===== config.mk =====
export PLATFORM = ihp-sg13g2
export DESIGN_NAME = rst_sequencer
export DESIGN_NICKNAME = d
export VERILOG_FILES = /design/src/rtl/rst_sequencer.sv
export SDC_FILE = /design/constraint.sdc
export NUM_CORES = 1
export LEC_CHECK = 0
export BUFFER_PORTS_ARGS = -buffer_cell sg13g2_buf_1
export CORE_UTILIZATION = 55
export CTS_BUF_LIST = sg13g2_buf_4 sg13g2_buf_8
export DETAILED_ROUTE_END_ITERATION = 6
export GPL_ROUTABILITY_DRIVEN = 0
export PLACE_DENSITY_LB_ADDON = 0.3
export SLEW_MARGIN = 10
export SYNTH_ARGS = -nofsm -noshare
export SYNTH_HDL_FRONTEND = slang
export SYNTH_SLANG_ARGS = --single-unit

===== constraint.sdc =====
create_clock -name clkIn -period 1.6 [get_ports clkIn]
set_input_delay 0.32 -clock clkIn [delete_from_list [all_inputs] [get_ports clkIn]]
set_output_delay 0.32 -clock clkIn [all_outputs]
set_load 0.05 [all_outputs]

===== src/rtl/rst_sequencer.sv =====
// rst_sequencer
//   Power-up and recovery reset sequencer for a dual-MMCM clocking block.
//   Holds both MMCMs in reset and then waits for both to lock. It requires
//   the locks to stay up for a stable window. It then releases three
//   downstream reset domains in ascending order, one gap apart. A lock
//   timeout retries the MMCM reset. After MAX_RETRIES timeouts the block
//   parks in a fault state until a software or hardware reset.
//
// Ports
//   clkIn        in   1  free-running board reference clock (sole clock)
//   rstNIn       in   1  asynchronous active-low reset
//   lockedIn     in   2  MMCM locked flags (bit0 mmcm0, bit1 mmcm1), async
//   swRstIn      in   1  synchronous software reset request, level, active-high
//   mmcmRstOut   out  1  reset to both MMCMs, active-high
//   rstStageOut  out  3  domain resets: bit0 PHY, bit1 parser, bit2 book builder
//   readyOut     out  1  all stages released
//   faultOut     out  1  retry limit exhausted
//   retryCntOut  out  4  lock timeouts since last reset / software reset
//
// All outputs are registered from next-state values, so they change only on
// clkIn edges (or asynchronously on rstNIn assertion) and never glitch.

module rst_sequencer #(
  parameter int unsigned RST_HOLD_CYCLES     = 8,
  parameter int unsigned LOCK_TIMEOUT_CYCLES = 1000,
  parameter int unsigned LOCK_STABLE_CYCLES  = 64,
  parameter int unsigned STAGE_GAP_CYCLES    = 16,
  parameter int unsigned MAX_RETRIES         = 3
) (
  input  logic       clkIn,
  input  logic       rstNIn,
  input  logic [1:0] lockedIn,
  input  logic       swRstIn,
  output logic       mmcmRstOut,
  output logic [2:0] rstStageOut,
  output logic       readyOut,
  output logic       faultOut,
  output logic [3:0] retryCntOut
);

  // One shared phase counter, wide enough for the longest interval plus a
  // guard bit so it can never wrap.
  localparam int unsigned MAX_A   = (RST_HOLD_CYCLES > LOCK_TIMEOUT_CYCLES) ?
                                    RST_HOLD_CYCLES : LOCK_TIMEOUT_CYCLES;
  localparam int unsigned MAX_B   = (LOCK_STABLE_CYCLES > STAGE_GAP_CYCLES) ?
                                    LOCK_STABLE_CYCLES : STAGE_GAP_CYCLES;
  localparam int unsigned CNT_MAX = (MAX_A > MAX_B) ? MAX_A : MAX_B;
  localparam int          CW      = $clog2(CNT_MAX) + 1;

  localparam logic [CW-1:0] HOLD_LAST    = CW'(RST_HOLD_CYCLES - 1);
  localparam logic [CW-1:0] TIMEOUT_LAST = CW'(LOCK_TIMEOUT_CYCLES - 1);
  localparam logic [CW-1:0] STABLE_LAST  = CW'(LOCK_STABLE_CYCLES - 1);
  localparam logic [CW-1:0] GAP_LAST     = CW'(STAGE_GAP_CYCLES - 1);

  typedef enum logic [2:0] {
    HOLD,
    WAIT_LOCK,
    STABLE,
    RELEASE,
    RUN,
    FAULT
  } state_t;

  state_t state, state_next;

  logic [CW-1:0] cnt, cnt_next, cnt_inc;
  logic [3:0]    retry_next, retry_inc;
  logic [2:0]    stage_next;
  logic          ready_next;

  // ---------------------------------------------------------------------------
  // Reset release synchronizer: assertion is immediate, release is seen two
  // clkIn edges later so the FSM never leaves HOLD on a metastable release.
  // ---------------------------------------------------------------------------
  logic [1:0] rst_sync;
  logic       run_en;

  always_ff @(posedge clkIn or negedge rstNIn) begin
    if (!rstNIn) begin
      rst_sync <= '0;
    end else begin
      rst_sync <= {rst_sync[0], 1'b1};
    end
  end

  assign run_en = rst_sync[1];

  // ---------------------------------------------------------------------------
  // Lock flag synchronizer, two flops per bit.
  // ---------------------------------------------------------------------------
  logic [1:0] lock_meta;
  logic [1:0] lock_sync;
  logic       locked;

  always_ff @(posedge clkIn or negedge rstNIn) begin
    if (!rstNIn) begin
      lock_meta <= '0;
      lock_sync <= '0;
    end else begin
      lock_meta <= lockedIn;
      lock_sync <= lock_meta;
    end
  end

  assign locked = &lock_sync;

  // Saturating increments; transitions happen well before saturation.
  assign cnt_inc   = (cnt == '1) ? cnt : cnt + CW'(1);
  assign retry_inc = (retryCntOut == 4'hF) ? 4'hF : retryCntOut + 4'd1;

  // ---------------------------------------------------------------------------
  // Next-state and next-output logic.
  // Default output view is "everything in reset, not ready"; only the
  // RELEASE/RUN paths lower stage bits, which keeps release order ascending
  // and makes any lock loss re-assert all stages on the next edge.
  // ---------------------------------------------------------------------------
  always_comb begin
    state_next = state;
    cnt_next   = cnt;
    retry_next = retryCntOut;
    stage_next = 3'b111;
    ready_next = 1'b0;

    if (!run_en) begin
      state_next = HOLD;
      cnt_next   = '0;
    end else if (swRstIn) begin
      state_next = HOLD;
      cnt_next   = '0;
      retry_next = '0;
    end else begin
      case (state)
        HOLD: begin
          if (cnt == HOLD_LAST) begin
            state_next = WAIT_LOCK;
            cnt_next   = '0;
          end else begin
            cnt_next = cnt_inc;
          end
        end

        WAIT_LOCK: begin
          if (locked) begin
            // The cycle that observed lock counts as the first stable cycle.
            state_next = STABLE;
            cnt_next   = CW'(1);
          end else if (cnt == TIMEOUT_LAST) begin
            cnt_next   = '0;
            retry_next = retry_inc;
            state_next = (32'(retry_inc) < MAX_RETRIES) ? HOLD : FAULT;
          end else begin
            cnt_next = cnt_inc;
          end
        end

        STABLE: begin
          if (!locked) begin
            state_next = WAIT_LOCK;
            cnt_next   = '0;
          end else if (cnt >= STABLE_LAST) begin
            state_next = RELEASE;
            cnt_next   = '0;
            stage_next = 3'b110;
          end else begin
            cnt_next = cnt_inc;
          end
        end

        RELEASE: begin
          if (!locked) begin
            state_next = HOLD;
            cnt_next   = '0;
          end else if (cnt == GAP_LAST) begin
            cnt_next = '0;
            if (rstStageOut[1]) begin
              stage_next = 3'b100;
            end else begin
              state_next = RUN;
              stage_next = 3'b000;
              ready_next = 1'b1;
            end
          end else begin
            cnt_next   = cnt_inc;
            stage_next = rstStageOut;
          end
        end

        RUN: begin
          if (!locked) begin
            state_next = HOLD;
            cnt_next   = '0;
          end else begin
            stage_next = 3'b000;
            ready_next = 1'b1;
          end
        end

        FAULT: begin
          state_next = FAULT;
        end

        default: begin
          state_next = HOLD;
          cnt_next   = '0;
        end
      endcase
    end
  end

  // ---------------------------------------------------------------------------
  // State and output registers.
  // ---------------------------------------------------------------------------
  always_ff @(posedge clkIn or negedge rstNIn) begin
    if (!rstNIn) begin
      state       <= HOLD;
      cnt         <= '0;
      mmcmRstOut  <= 1'b1;
      rstStageOut <= 3'b111;
      readyOut    <= 1'b0;
      faultOut    <= 1'b0;
      retryCntOut <= '0;
    end else begin
      state       <= state_next;
      cnt         <= cnt_next;
      mmcmRstOut  <= (state_next == HOLD) || (state_next == FAULT);
      rstStageOut <= stage_next;
      readyOut    <= ready_next;
      faultOut    <= (state_next == FAULT);
      retryCntOut <= retry_next;
    end
  end

endmodule


# After elaboration in Yosys (flattened, before gate mapping)
# Cells that the tools add are included.
dict set report totals {
  elab_cells 83
  output_inout_bits 10
  in_bits 5
  register_bits 30
}
dict set report op_classes {
  eq_ne 15
  n_reduce_logical 8
  magnitude_cmp 2
  addsub 2
  n_mux 46
}
# operator n
set ops {}
lappend ops {{$mux W11} 11}
lappend ops {{$pmux W11 S6} 1}
lappend ops {{$mux W3} 18}
lappend ops {{$mux W4} 5}
lappend ops {{$pmux W3 S6} 1}
lappend ops {{$add A11 B1 Y11 const B} 1}
lappend ops {{$eq A11 B10 Y1 const B} 1}
lappend ops {{$eq A11 B11 Y1 const B} 1}
lappend ops {{$eq A11 B3 Y1 const B} 1}
lappend ops {{$eq A11 B4 Y1 const B} 1}
lappend ops {{$ge A11 B6 Y1 const B} 1}
lappend ops {{$eq A3 B3 Y1 const B} 3}
lappend ops {{$pmux W3 S3} 1}
lappend ops {{$mux W1} 8}
lappend ops {{$eq A3 B2 Y1 const B} 2}
lappend ops {{$logic_not A3 Y1} 2}
lappend ops {{$ne A5 B5 Y1 const B} 1}
lappend ops {{$add A4 B1 Y4 const B} 1}
lappend ops {{$eq A4 B4 Y1 const B} 1}
lappend ops {{$lt A4 B2 Y1 const B} 1}
lappend ops {{$ne A4 B4 Y1 const B} 1}
lappend ops {{$reduce_and A2 Y1} 2}
lappend ops {{$reduce_and A4 Y1} 1}
lappend ops {{$reduce_bool A2 Y1} 2}
lappend ops {{other kinds (5)} 5}

# Longest topological paths before layout
# Gate-level depths: netlist (run 1).
dict set report depth {
  word_depth 11
  depth_mapped 7
  mapped_depth_nobuf 6
}

# Worst setup path after synthesis (run 1)
# Ideal clock, no wire load.
dict set report synth_path {
  kind {reg-to-reg}
  startpoint {register cnt[6]}
  endpoint {register retryCntOut[3]}
  t_arrival_ns 1.039
  stages_incl_launch_ff 7
  required_ns 1.472
  period_less_slack_ns 1.167
  setup_ns 0.128
  n_path_buf 0
  slack_ns 0.433
  path_cell_list {dfrbpq_1 nand4_1 or3_2 nor3_2 and3_1 nand3_1 a22oi_1}
}
dict set report synth_between {
  elab_chain_cells 3
}
# element line_no
set synth_rtl {}
lappend synth_rtl {{from (decl)} 66} ;# logic [CW-1:0] cnt, cnt_next, cnt_inc;
lappend synth_rtl {{from (signal assigned)} 224} ;# cnt <= cnt_next;
lappend synth_rtl {{$eq A11 B10 Y1} 147} ;# end else if (cnt == TIMEOUT_LAST) begin
lappend synth_rtl {{$reduce_bool A2 Y1 (no line)} -}
lappend synth_rtl {{$reduce_and A4 Y1 (no line)} -}
lappend synth_rtl {{to (signal assigned)} 229} ;# retryCntOut <= retry_next;
lappend synth_rtl {{to (decl)} 38} ;# output logic [3:0] retryCntOut
# No other way between the ends.
# A chain may end at the register's enable or synchronous reset.

# Final worst setup path (run 1)
# Same ends and word-level chain as after synthesis.

==> impl_metrics.yaml, run 1 <==
clock_network:
  clock_latency_ps: 220
  cts_resized: 0
  cts_buffers: 9
  clock_path_buffers: 2
  clk_pin_slew_ps: 40
  tritoncts: "built"
  holdBufCountCts: 0
  cts.root.buffer_cell: "buf_4"
  clock-sinks: 30
  post-cts-setup-buffers: 0
  cts_max_level: 3
floorplanning:
  coreArea_um2: 5378
  taps: 0
  io_pins: 15
  rows: 19
  die_w_um: 110.3
  fp.dieArea_um2: 12170
  dieHeight_um: 110.3
  start_util_pct: 58.03
placement:
  portBuffers: 14
  dpl_worst_slack_ps: 250.7
  hpwl_um: 4157
sta:
  grt_setup_unrepaired: "false"
  setup_viol: 0
  drv_fanout: 0
  max_freq_mhz: 717.7
  skew_ps: 3.610
  tightest_slew_ps: 237.9
  fin_tns_setup_ps: 0
  min_period_ps: 1393
  finalWorstSetupSlack_ps: 206.7
  hold_viol: 0
  period_share_pct: 87.08
  fin_hold_ws_ps: 181.2
  max_slew_margin_pct: 90.51
  slew_violations: 0
worst_setup_path:
  cp.arrival_ps: 1480
  critPathMaxFanout: 7
  r2r_start: "cnt[6]"
  startpoint_type: "flop"
  critPathCaptureType: "flop"
  worstSetupPathType: "flop to flop"
  crit_end: "retryCntOut[3]"
  startpoint: "cnt[6]"
  r2r_end: "retryCntOut[3]"
  rr_worst_depth: 6
  rrSetupSlack_ps: 210
  worstPathRequired_ps: 1680
grt:
  grt.metal4_usage_pct: 0.6334
  use_metal2_pct: 18.25
  grt_first_pass_wirelength_um: 9381
  grt_max_degree: 9
  grt.busiest_layer: "Metal2"
  grt_use_total_pct: 6.931
  grt_pass1_vias: 1609
  antenna_found_initial: 0
  use_metal3_pct: 10.02
  overflow: 0
final_layout:
  final_layout_size_suffix_gt1_share_pct: 7.203
  finalNetCount: 241
  final_cell_mix: "30 x dfrbpq_1, 23 x inv_1, 23 x buf_1"
  final_common_cell: "dfrbpq_1"
  area_growth_pct: 7.965
  post-route-util_pct: 62.65
  insertedDiodeCount: 0
synth:
  ys.flop_type: "dfrbpq_1"
  syn_avg_cell_area_um2: 15.08
  synth_warnings: 1
  syn-instance-count: 207
  synth.net_count: 212
  ys_types: 32
  ys_ff_latch: 30
  syn_area_um2: 3121
  ys_seq_area_share_pct: 47.09
detailed_routing:
  route.metal4.wl_um: 337
  ant_nets: 0
  drt_wl_total_um: 5440
  viasPerCell: 7.000
  wl_metal2_um: 2757
  drt-initial-drc-count: 157
  via_count: 1652
  drc_errors: 0
  dr.pass1.iters: 4
  metal3_wirelength_um: 2345
  routedWlPerCell_um: 23.05
worst_hold_path:
  worstHoldPathType: "input port to flop"
power_and_ir_drop:
  ir_drop_v: 0.008030
  power.density_nw_per_um2: 426.7
  power_leakage_nw: 141.7
outcome:
  status: "complete, no violations"
flow_run:
  cap_violations: 0
cell families (layout without fill, tap and decap cells):
family | count (synthesis) | count (layout) | synth area share (%)
AO/OA/AOI/OAI | 51 | 51 | 16.86
XOR/XNOR | 1 | 1 | 0.4651
buffers and inverters | 27 | 56 | 5.872
flip-flops | 30 | 30 | 47.09
multiplexers | 3 | 3 | 1.744
other | 1 | 1 | 0.2326
AND/OR/NAND/NOR | 94 | 94 | 27.73
state kept, by name (all words and copies together), names as in the netlist:
name	cells
lock_sync	2
rst_sync	2
retryCntOut	4
cnt	11
faultOut	1
readyOut	1
lock_meta	2
state	3
rstStageOut	3
mmcmRstOut	1
worst min-delay path by stage:
stage,start,cells after the start,end
after floorplan,lock_meta[0],0,lock_sync[0]
after global placement,lock_meta[0],0,lock_sync[0]
after detailed placement,lock_meta[0],0,lock_sync[0]
after CTS,lockedIn[0],1,lock_meta[0]
after global routing,lockedIn[0],1,lock_meta[0]
final,lockedIn[0],1,lock_meta[0]
through the flow:
step	total power, W	cell area, µm²	cells
global route	0.001489	3369	236
CTS	0.001448	3369	236
finish	0.001438	3369	236
floorplan	0.001052	3121	207
global placement	0.001067	3228	225
detailed placement	0.001069	3228	225
synth_stat cells (all sizes together) (7+ instances only):
cell type  number  share of area [%]
nand3          11                3.2
o21ai          19                5.5
nand4           7                2.4
a21oi          18                5.4
dfrbpq         30                 47
nand2          17                4.0
and2            8                2.3
a221oi          7                3.3
nor3            8                2.6
inv            21                3.7
nor2           19                4.8
power breakdown:
part           total [W]  switching [W]  internal, W
clock           0.000378       0.000170     0.000209
combinational  0.0000381      0.0000273    0.0000108
sequential       0.00102     0.00000349      0.00102
total            0.00144       0.000201      0.00124
layer usage:
| layer | vias up | part of all wire [%] |
|---|---|---|
| Metal4 | 2 | 6.2 |
| Metal5 | - | 0 |
| Metal2 | 749 | 51 |
| Metal3 | 87 | 43 |
| Metal1 | 814 | - |
worst max-delay path: stages (launching register included):
cell and delay (ps):
dfrbpq_1 250, nand4_1 220, or3_2 240, nor3_2 150, and3_1 190, nand3_1 110
a22oi_1 100
final cells by class:
| cell class | count | area [µm²] |
|---|---|---|
| multi-input cells | 149 | 1461 |
| tie cells | 1 | 7.258 |
| flip-flops and latches | 30 | 1470 |
| inverters | 21 | 114.3 |
| repair buffers | 24 | 176.0 |
| fillers | 271 | 2009 |
| clock inverters | 2 | 10.89 |
| clock buffers | 9 | 130.6 |
(Power assumes the default switching activity.)
==> run 2: changes to the inputs <==
Settings changed: ABC_AREA from default to 1, CORE_UTILIZATION 55 to 51.
==> impl_metrics.yaml, run 2 <==
clock_network:
  clk_pin_slew_ps: 40
  cts.root.buffer_cell: "buf_4"
  cts_resized: 0
  cts_max_level: 3
  holdBufCountCts: 0
  tritoncts: "built"
  post-cts-setup-buffers: 0
  clock_path_buffers: 2
  cts_buffers: 9
  clock_latency_ps: 220
  clock-sinks: 30
worst_hold_path:
  worstHoldPathType: "input port to flop"
floorplanning:
  dieHeight_um: 111.1
  taps: 0
  die_w_um: 111.1
  coreArea_um2: 5412
  start_util_pct: 54.51
  io_pins: 15
  rows: 19
  fp.dieArea_um2: 12330
final_layout:
  area_growth_pct: 10.09
  reg_top3: "cnt x11, retryCntOut x4"
  layout.cells.non_filler: 248
  largest_reg_flops: 11
  final_cell_mix: "41 x inv_1, 41 x nand2_1, 30 x dfrbpq_1"
  insertedDiodeCount: 0
  finalNetCount: 253
  regMostFlops: "cnt"
  post-route-util_pct: 60.01
  final_layout_size_suffix_gt1_share_pct: 7.258
power_and_ir_drop:
  ir_drop_v: 0.002511
  power.density_nw_per_um2: 467.6
  power_leakage_nw: 143.9
synth:
  ys_top_cells_by_area: "dfrbpq_1 50%, nand2_1 10%, o21ai_1 7.4%, inv_1 7.2%, nor2_1 6.4%"
  synth_top_cell_by_area: "dfrbpq_1"
  syn-instance-count: 215
  ys_types: 23
  ys_seq_area_share_pct: 49.82
  synth.net_count: 220
  syn_area_um2: 2950
  synth_warnings: 1
  synth_commonest_cells: "41 x nand2_1, 39 x inv_1, 30 x dfrbpq_1"
  yosysMostFrequentCell: "nand2_1"
  syn_avg_cell_area_um2: 13.72
  ys.flop_type: "dfrbpq_1"
  synth_top_area_share_pct: 49.82
  ys_ff_latch: 30
detailed_routing:
  drt_wl_total_um: 4728
  routedWlPerCell_um: 19.06
  ant_nets: 0
  drt-initial-drc-count: 64
  via_count: 1389
  dr.pass1.iters: 4
  drc_errors: 0
  viasPerCell: 5.601
sta:
  setup_viol: 0
  hold_viol: 0
  grt_setup_unrepaired: "false"
  drv_fanout: 0
  tightest_slew_ps: 238.8
  slew_violations: 0
  fin_tns_setup_ps: 0
  fin_hold_ws_ps: 178.4
  max_freq_mhz: 760.8
  min_period_ps: 1314
  finalWorstSetupSlack_ps: 285.6
  max_slew_margin_pct: 90.48
  period_share_pct: 82.15
  skew_ps: 4.165
placement:
  dp_cells: 237
  portBuffers: 14
  hpwl_um: 3655
  dpl_worst_slack_ps: 288.2
worst_setup_path:
  critPathCaptureType: "flop"
  startpoint_type: "flop"
  worstSetupPathType: "flop to flop"
  cp.arrival_ps: 1410
  rrSetupSlack_ps: 290
  critPathMaxFanout: 6
  worstPathRequired_ps: 1690
grt:
  grt_pass1_vias: 1397
  grt_max_degree: 9
  grt_use_total_pct: 6.061
  overflow: 0
  antenna_found_initial: 0
  grt_first_pass_wirelength_um: 7999
outcome:
  status: "complete, no violations"
flow_run:
  cap_violations: 0
run 2: worst paths after layout:
check | from | to | depth (start not counted)
worst max-delay path | cnt[0] | cnt[0] | 9
worst min-delay path | lockedIn[1] | lock_meta[1] | 1
worst max register to register | cnt[0] | cnt[0] | 9
worst min register to register | rst_sync[0] | rst_sync[1] | 0
max in group asynchronous | rstNIn | cnt[2] | 3
min in group asynchronous | rstNIn | retryCntOut[2] | 1
run 2: per-layer routing:
metal	track usage [%]	vias up	wire length (µm)
Metal1	-	773	-
Metal2	16.09	600	2557
Metal3	9.059	16	2102
Metal4	0	0	68
Metal5	0	-	0
run 2: stage by stage:
step                instance area (µm²)  power (W)
finish                             3248   0.001519
CTS                                3248   0.001532
floorplan                          2950   0.001114
detailed placement                 3106   0.001146
global route                       3248   0.001587
global placement                   3106   0.001143
run 2: final cells by class:
class,count,area [µm²]
clock buffer,9,130.6
clock inverter,2,10.89
fill,320,2165
timing repair buffer,23,170.6
tie,1,7.258
multi-input combinational,142,1228
sequential,30,1470
inverter,41,230.4
run 2: worst max-delay path, cell delays in order, from the launching register on:
cell and delay, ps:
dfrbpq_1 230, nand2_2 90, nor3_2 100, nand3_1 120, inv_2 80, nand3_1 170
buf_1 180, nand3b_1 70, nand3_1 100, o21ai_1 60
run 2: kinds of logic (layout without fill, tap and decap cells):
group | Yosys count | count (layout) | share of synthesized area, %
AO/OA/AOI/OAI | 36 | 36 | 11.44
XOR/XNOR | 3 | 3 | 1.476
buffers and inverters | 42 | 75 | 8.303
flip-flops | 30 | 30 | 49.82
multiplexers | 1 | 1 | 0.6150
other | 1 | 1 | 0.2460
AND/OR/NAND/NOR | 102 | 102 | 28.11
run 2: where the power goes:
group,switching [W],internal [W]
registers,0.0000107,0.00104
clock network,0.000176,0.000209
logic,0.0000623,0.0000237
total,0.000249,0.00127
==> run 3: changes to the inputs <==
Clock period 1.6 ns to 1.3 ns, I/O delays scaled along.
==> impl_metrics.yaml, run 3 (same netlist as run 2, synthesis figures left out) <==
sta:
  max_freq_mhz: 830.6
  max_slew_margin_pct: 90.85
  setup_viol: 0
  skew_ps: 2.624
  slew_violations: 0
  fin_tns_setup_ps: 0
  drv_fanout: 0
  tightest_slew_ps: 229.4
  min_period_ps: 1204
  hold_viol: 0
  period_share_pct: 92.61
  grt_setup_unrepaired: "false"
clock_network:
  cts_buffers: 9
  clk_pin_slew_ps: 40
  clock-sinks: 30
  clock_path_buffers: 2
  tritoncts: "built"
  cts.root.buffer_cell: "buf_4"
  cts_max_level: 3
  clock_latency_ps: 220
final_layout:
  post-route-util_pct: 61.78
  final_common_cell: "inv_1"
  final_cell_mix: "41 x inv_1, 38 x nand2_1, 33 x buf_1"
  regArea_um2: 1471
  finalNetCount: 264
  reg_top3: "cnt x11, retryCntOut x4"
  largest_reg_flops: 11
  final_layout_size_suffix_gt1_share_pct: 8.494
  regMostFlops: "cnt"
  area_growth_pct: 13.35
  insertedDiodeCount: 0
  multiInputGateArea_um2: 1245
  num-fill-cells: 313
worst_setup_path:
  worstPathRequired_ps: 1400
  cp.arrival_ps: 1310
  worstSetupPathType: "flop to flop"
  critPathCaptureType: "flop"
  critPathMaxFanout: 4
  startpoint_type: "flop"
detailed_routing:
  dr.pass1.iters: 4
  drt_wl_total_um: 4893
  wl_metal2_um: 2518
  ant_nets: 0
  drc_errors: 0
  metal3_wirelength_um: 2174
  routedWlPerCell_um: 18.89
  route.top_layer_used: "Metal4"
  drt-initial-drc-count: 80
  via_count: 1451
  route.metal4.wl_um: 201
  viasPerCell: 5.602
flow_run:
  cap_violations: 0
power_and_ir_drop:
  power_leakage_nw: 137.4
  ir_drop_v: 0.003898
  power.density_nw_per_um2: 557.3
floorplanning:
  die_w_um: 111.1
  rows: 19
  fp.dieArea_um2: 12330
  coreArea_um2: 5412
  start_util_pct: 54.51
  dieHeight_um: 111.1
  taps: 0
  io_pins: 15
grt:
  grt_first_pass_wirelength_um: 8085
  antenna_found_initial: 0
  overflow: 0
  grt_max_degree: 9
  grt_use_total_pct: 6.035
  grt_pass1_vias: 1470
placement:
  portBuffers: 14
  hpwl_um: 3767
outcome:
  status: "complete, no violations"
worst_hold_path:
  worstHoldPathType: "input port to flop"
-- run 3: cell types whose count changed in the layout (fill, tap and decap cells not counted) --
cell      delta
dfrbpq_1     -1
buf_1       +12
buf_2        -1
dfrbpq_2     +1
a21oi_1      -1
a21oi_2      +1
nand2_1      -3
nand2_2      +3
-- run 3: area by class of cell --
| type | count | share of cell area (%) |
|---|---|---|
| multi-input combinational | 142 | 37.22 |
| clock buffer | 9 | 3.907 |
| clock inverter | 2 | 0.3256 |
| sequential | 30 | 44.00 |
| tie | 1 | 0.2170 |
| inverter | 41 | 6.891 |
| timing repair buffer | 34 | 7.434 |
-- run 3: timing repair --
action	4_1_cts	5_1_grt
resized for setup	0	6
hold buffers	0	0
setup buffers	0	4
endpoints found under the setup margin	0	13
-- run 3: critical path, stage by stage (launching register included) --
cell,delay [ps]
dfrbpq_2,210
nand2_2,80
nor3_2,100
nand3_1,130
buf_1,140
nand3_1,100
buf_1,90
nand4_1,130
nand3_1,80
nand2_1,50
-- run 3: report_power, final --
| group | internal [W] | total (W) | switching (W) |
|---|---|---|---|
| Clock | 0.000257 | 0.000466 | 0.000209 |
| Sequential | 0.00128 | 0.00129 | 0.0000134 |
| Combinational | 0.0000297 | 0.000107 | 0.0000771 |
-- run 3: per-stage QoR --
stage               total power [W]  cells  cell area, µm²  hold WS (ps)  setup WS, ps
floorplan                  0.001371    215            2950         183.6         131.3
global placement           0.001407    244            3153         185.0         89.54
detailed placement         0.001410    244            3153         186.3         75.86
CTS                        0.001880    255            3295         113.5         69.20
global route               0.001938    259            3344         97.16        0.8308
finish                     0.001864    259            3344         121.8         96.07
-- run 3: per-layer routing --
metal | vias up | GRT usage, %
Metal3 | 38 | 9.322
Metal5 | - | 0
Metal2 | 621 | 15.62
Metal4 | 0 | 0
Metal1 | 792 | -
-- run 3: final timing paths --
kind                                    from      endpoint  slack, ps  cells after the start
worst max-delay path                  cnt[0]        cnt[3]        100                      9
worst min-delay path             lockedIn[1]  lock_meta[1]        120                      1
min in group asynchronous             rstNIn      faultOut        290                      1
worst max register to register        cnt[0]        cnt[3]        100                      9
worst min register to register  lock_meta[1]  lock_sync[1]        200                      0
max in group asynchronous             rstNIn        cnt[1]        720                      2
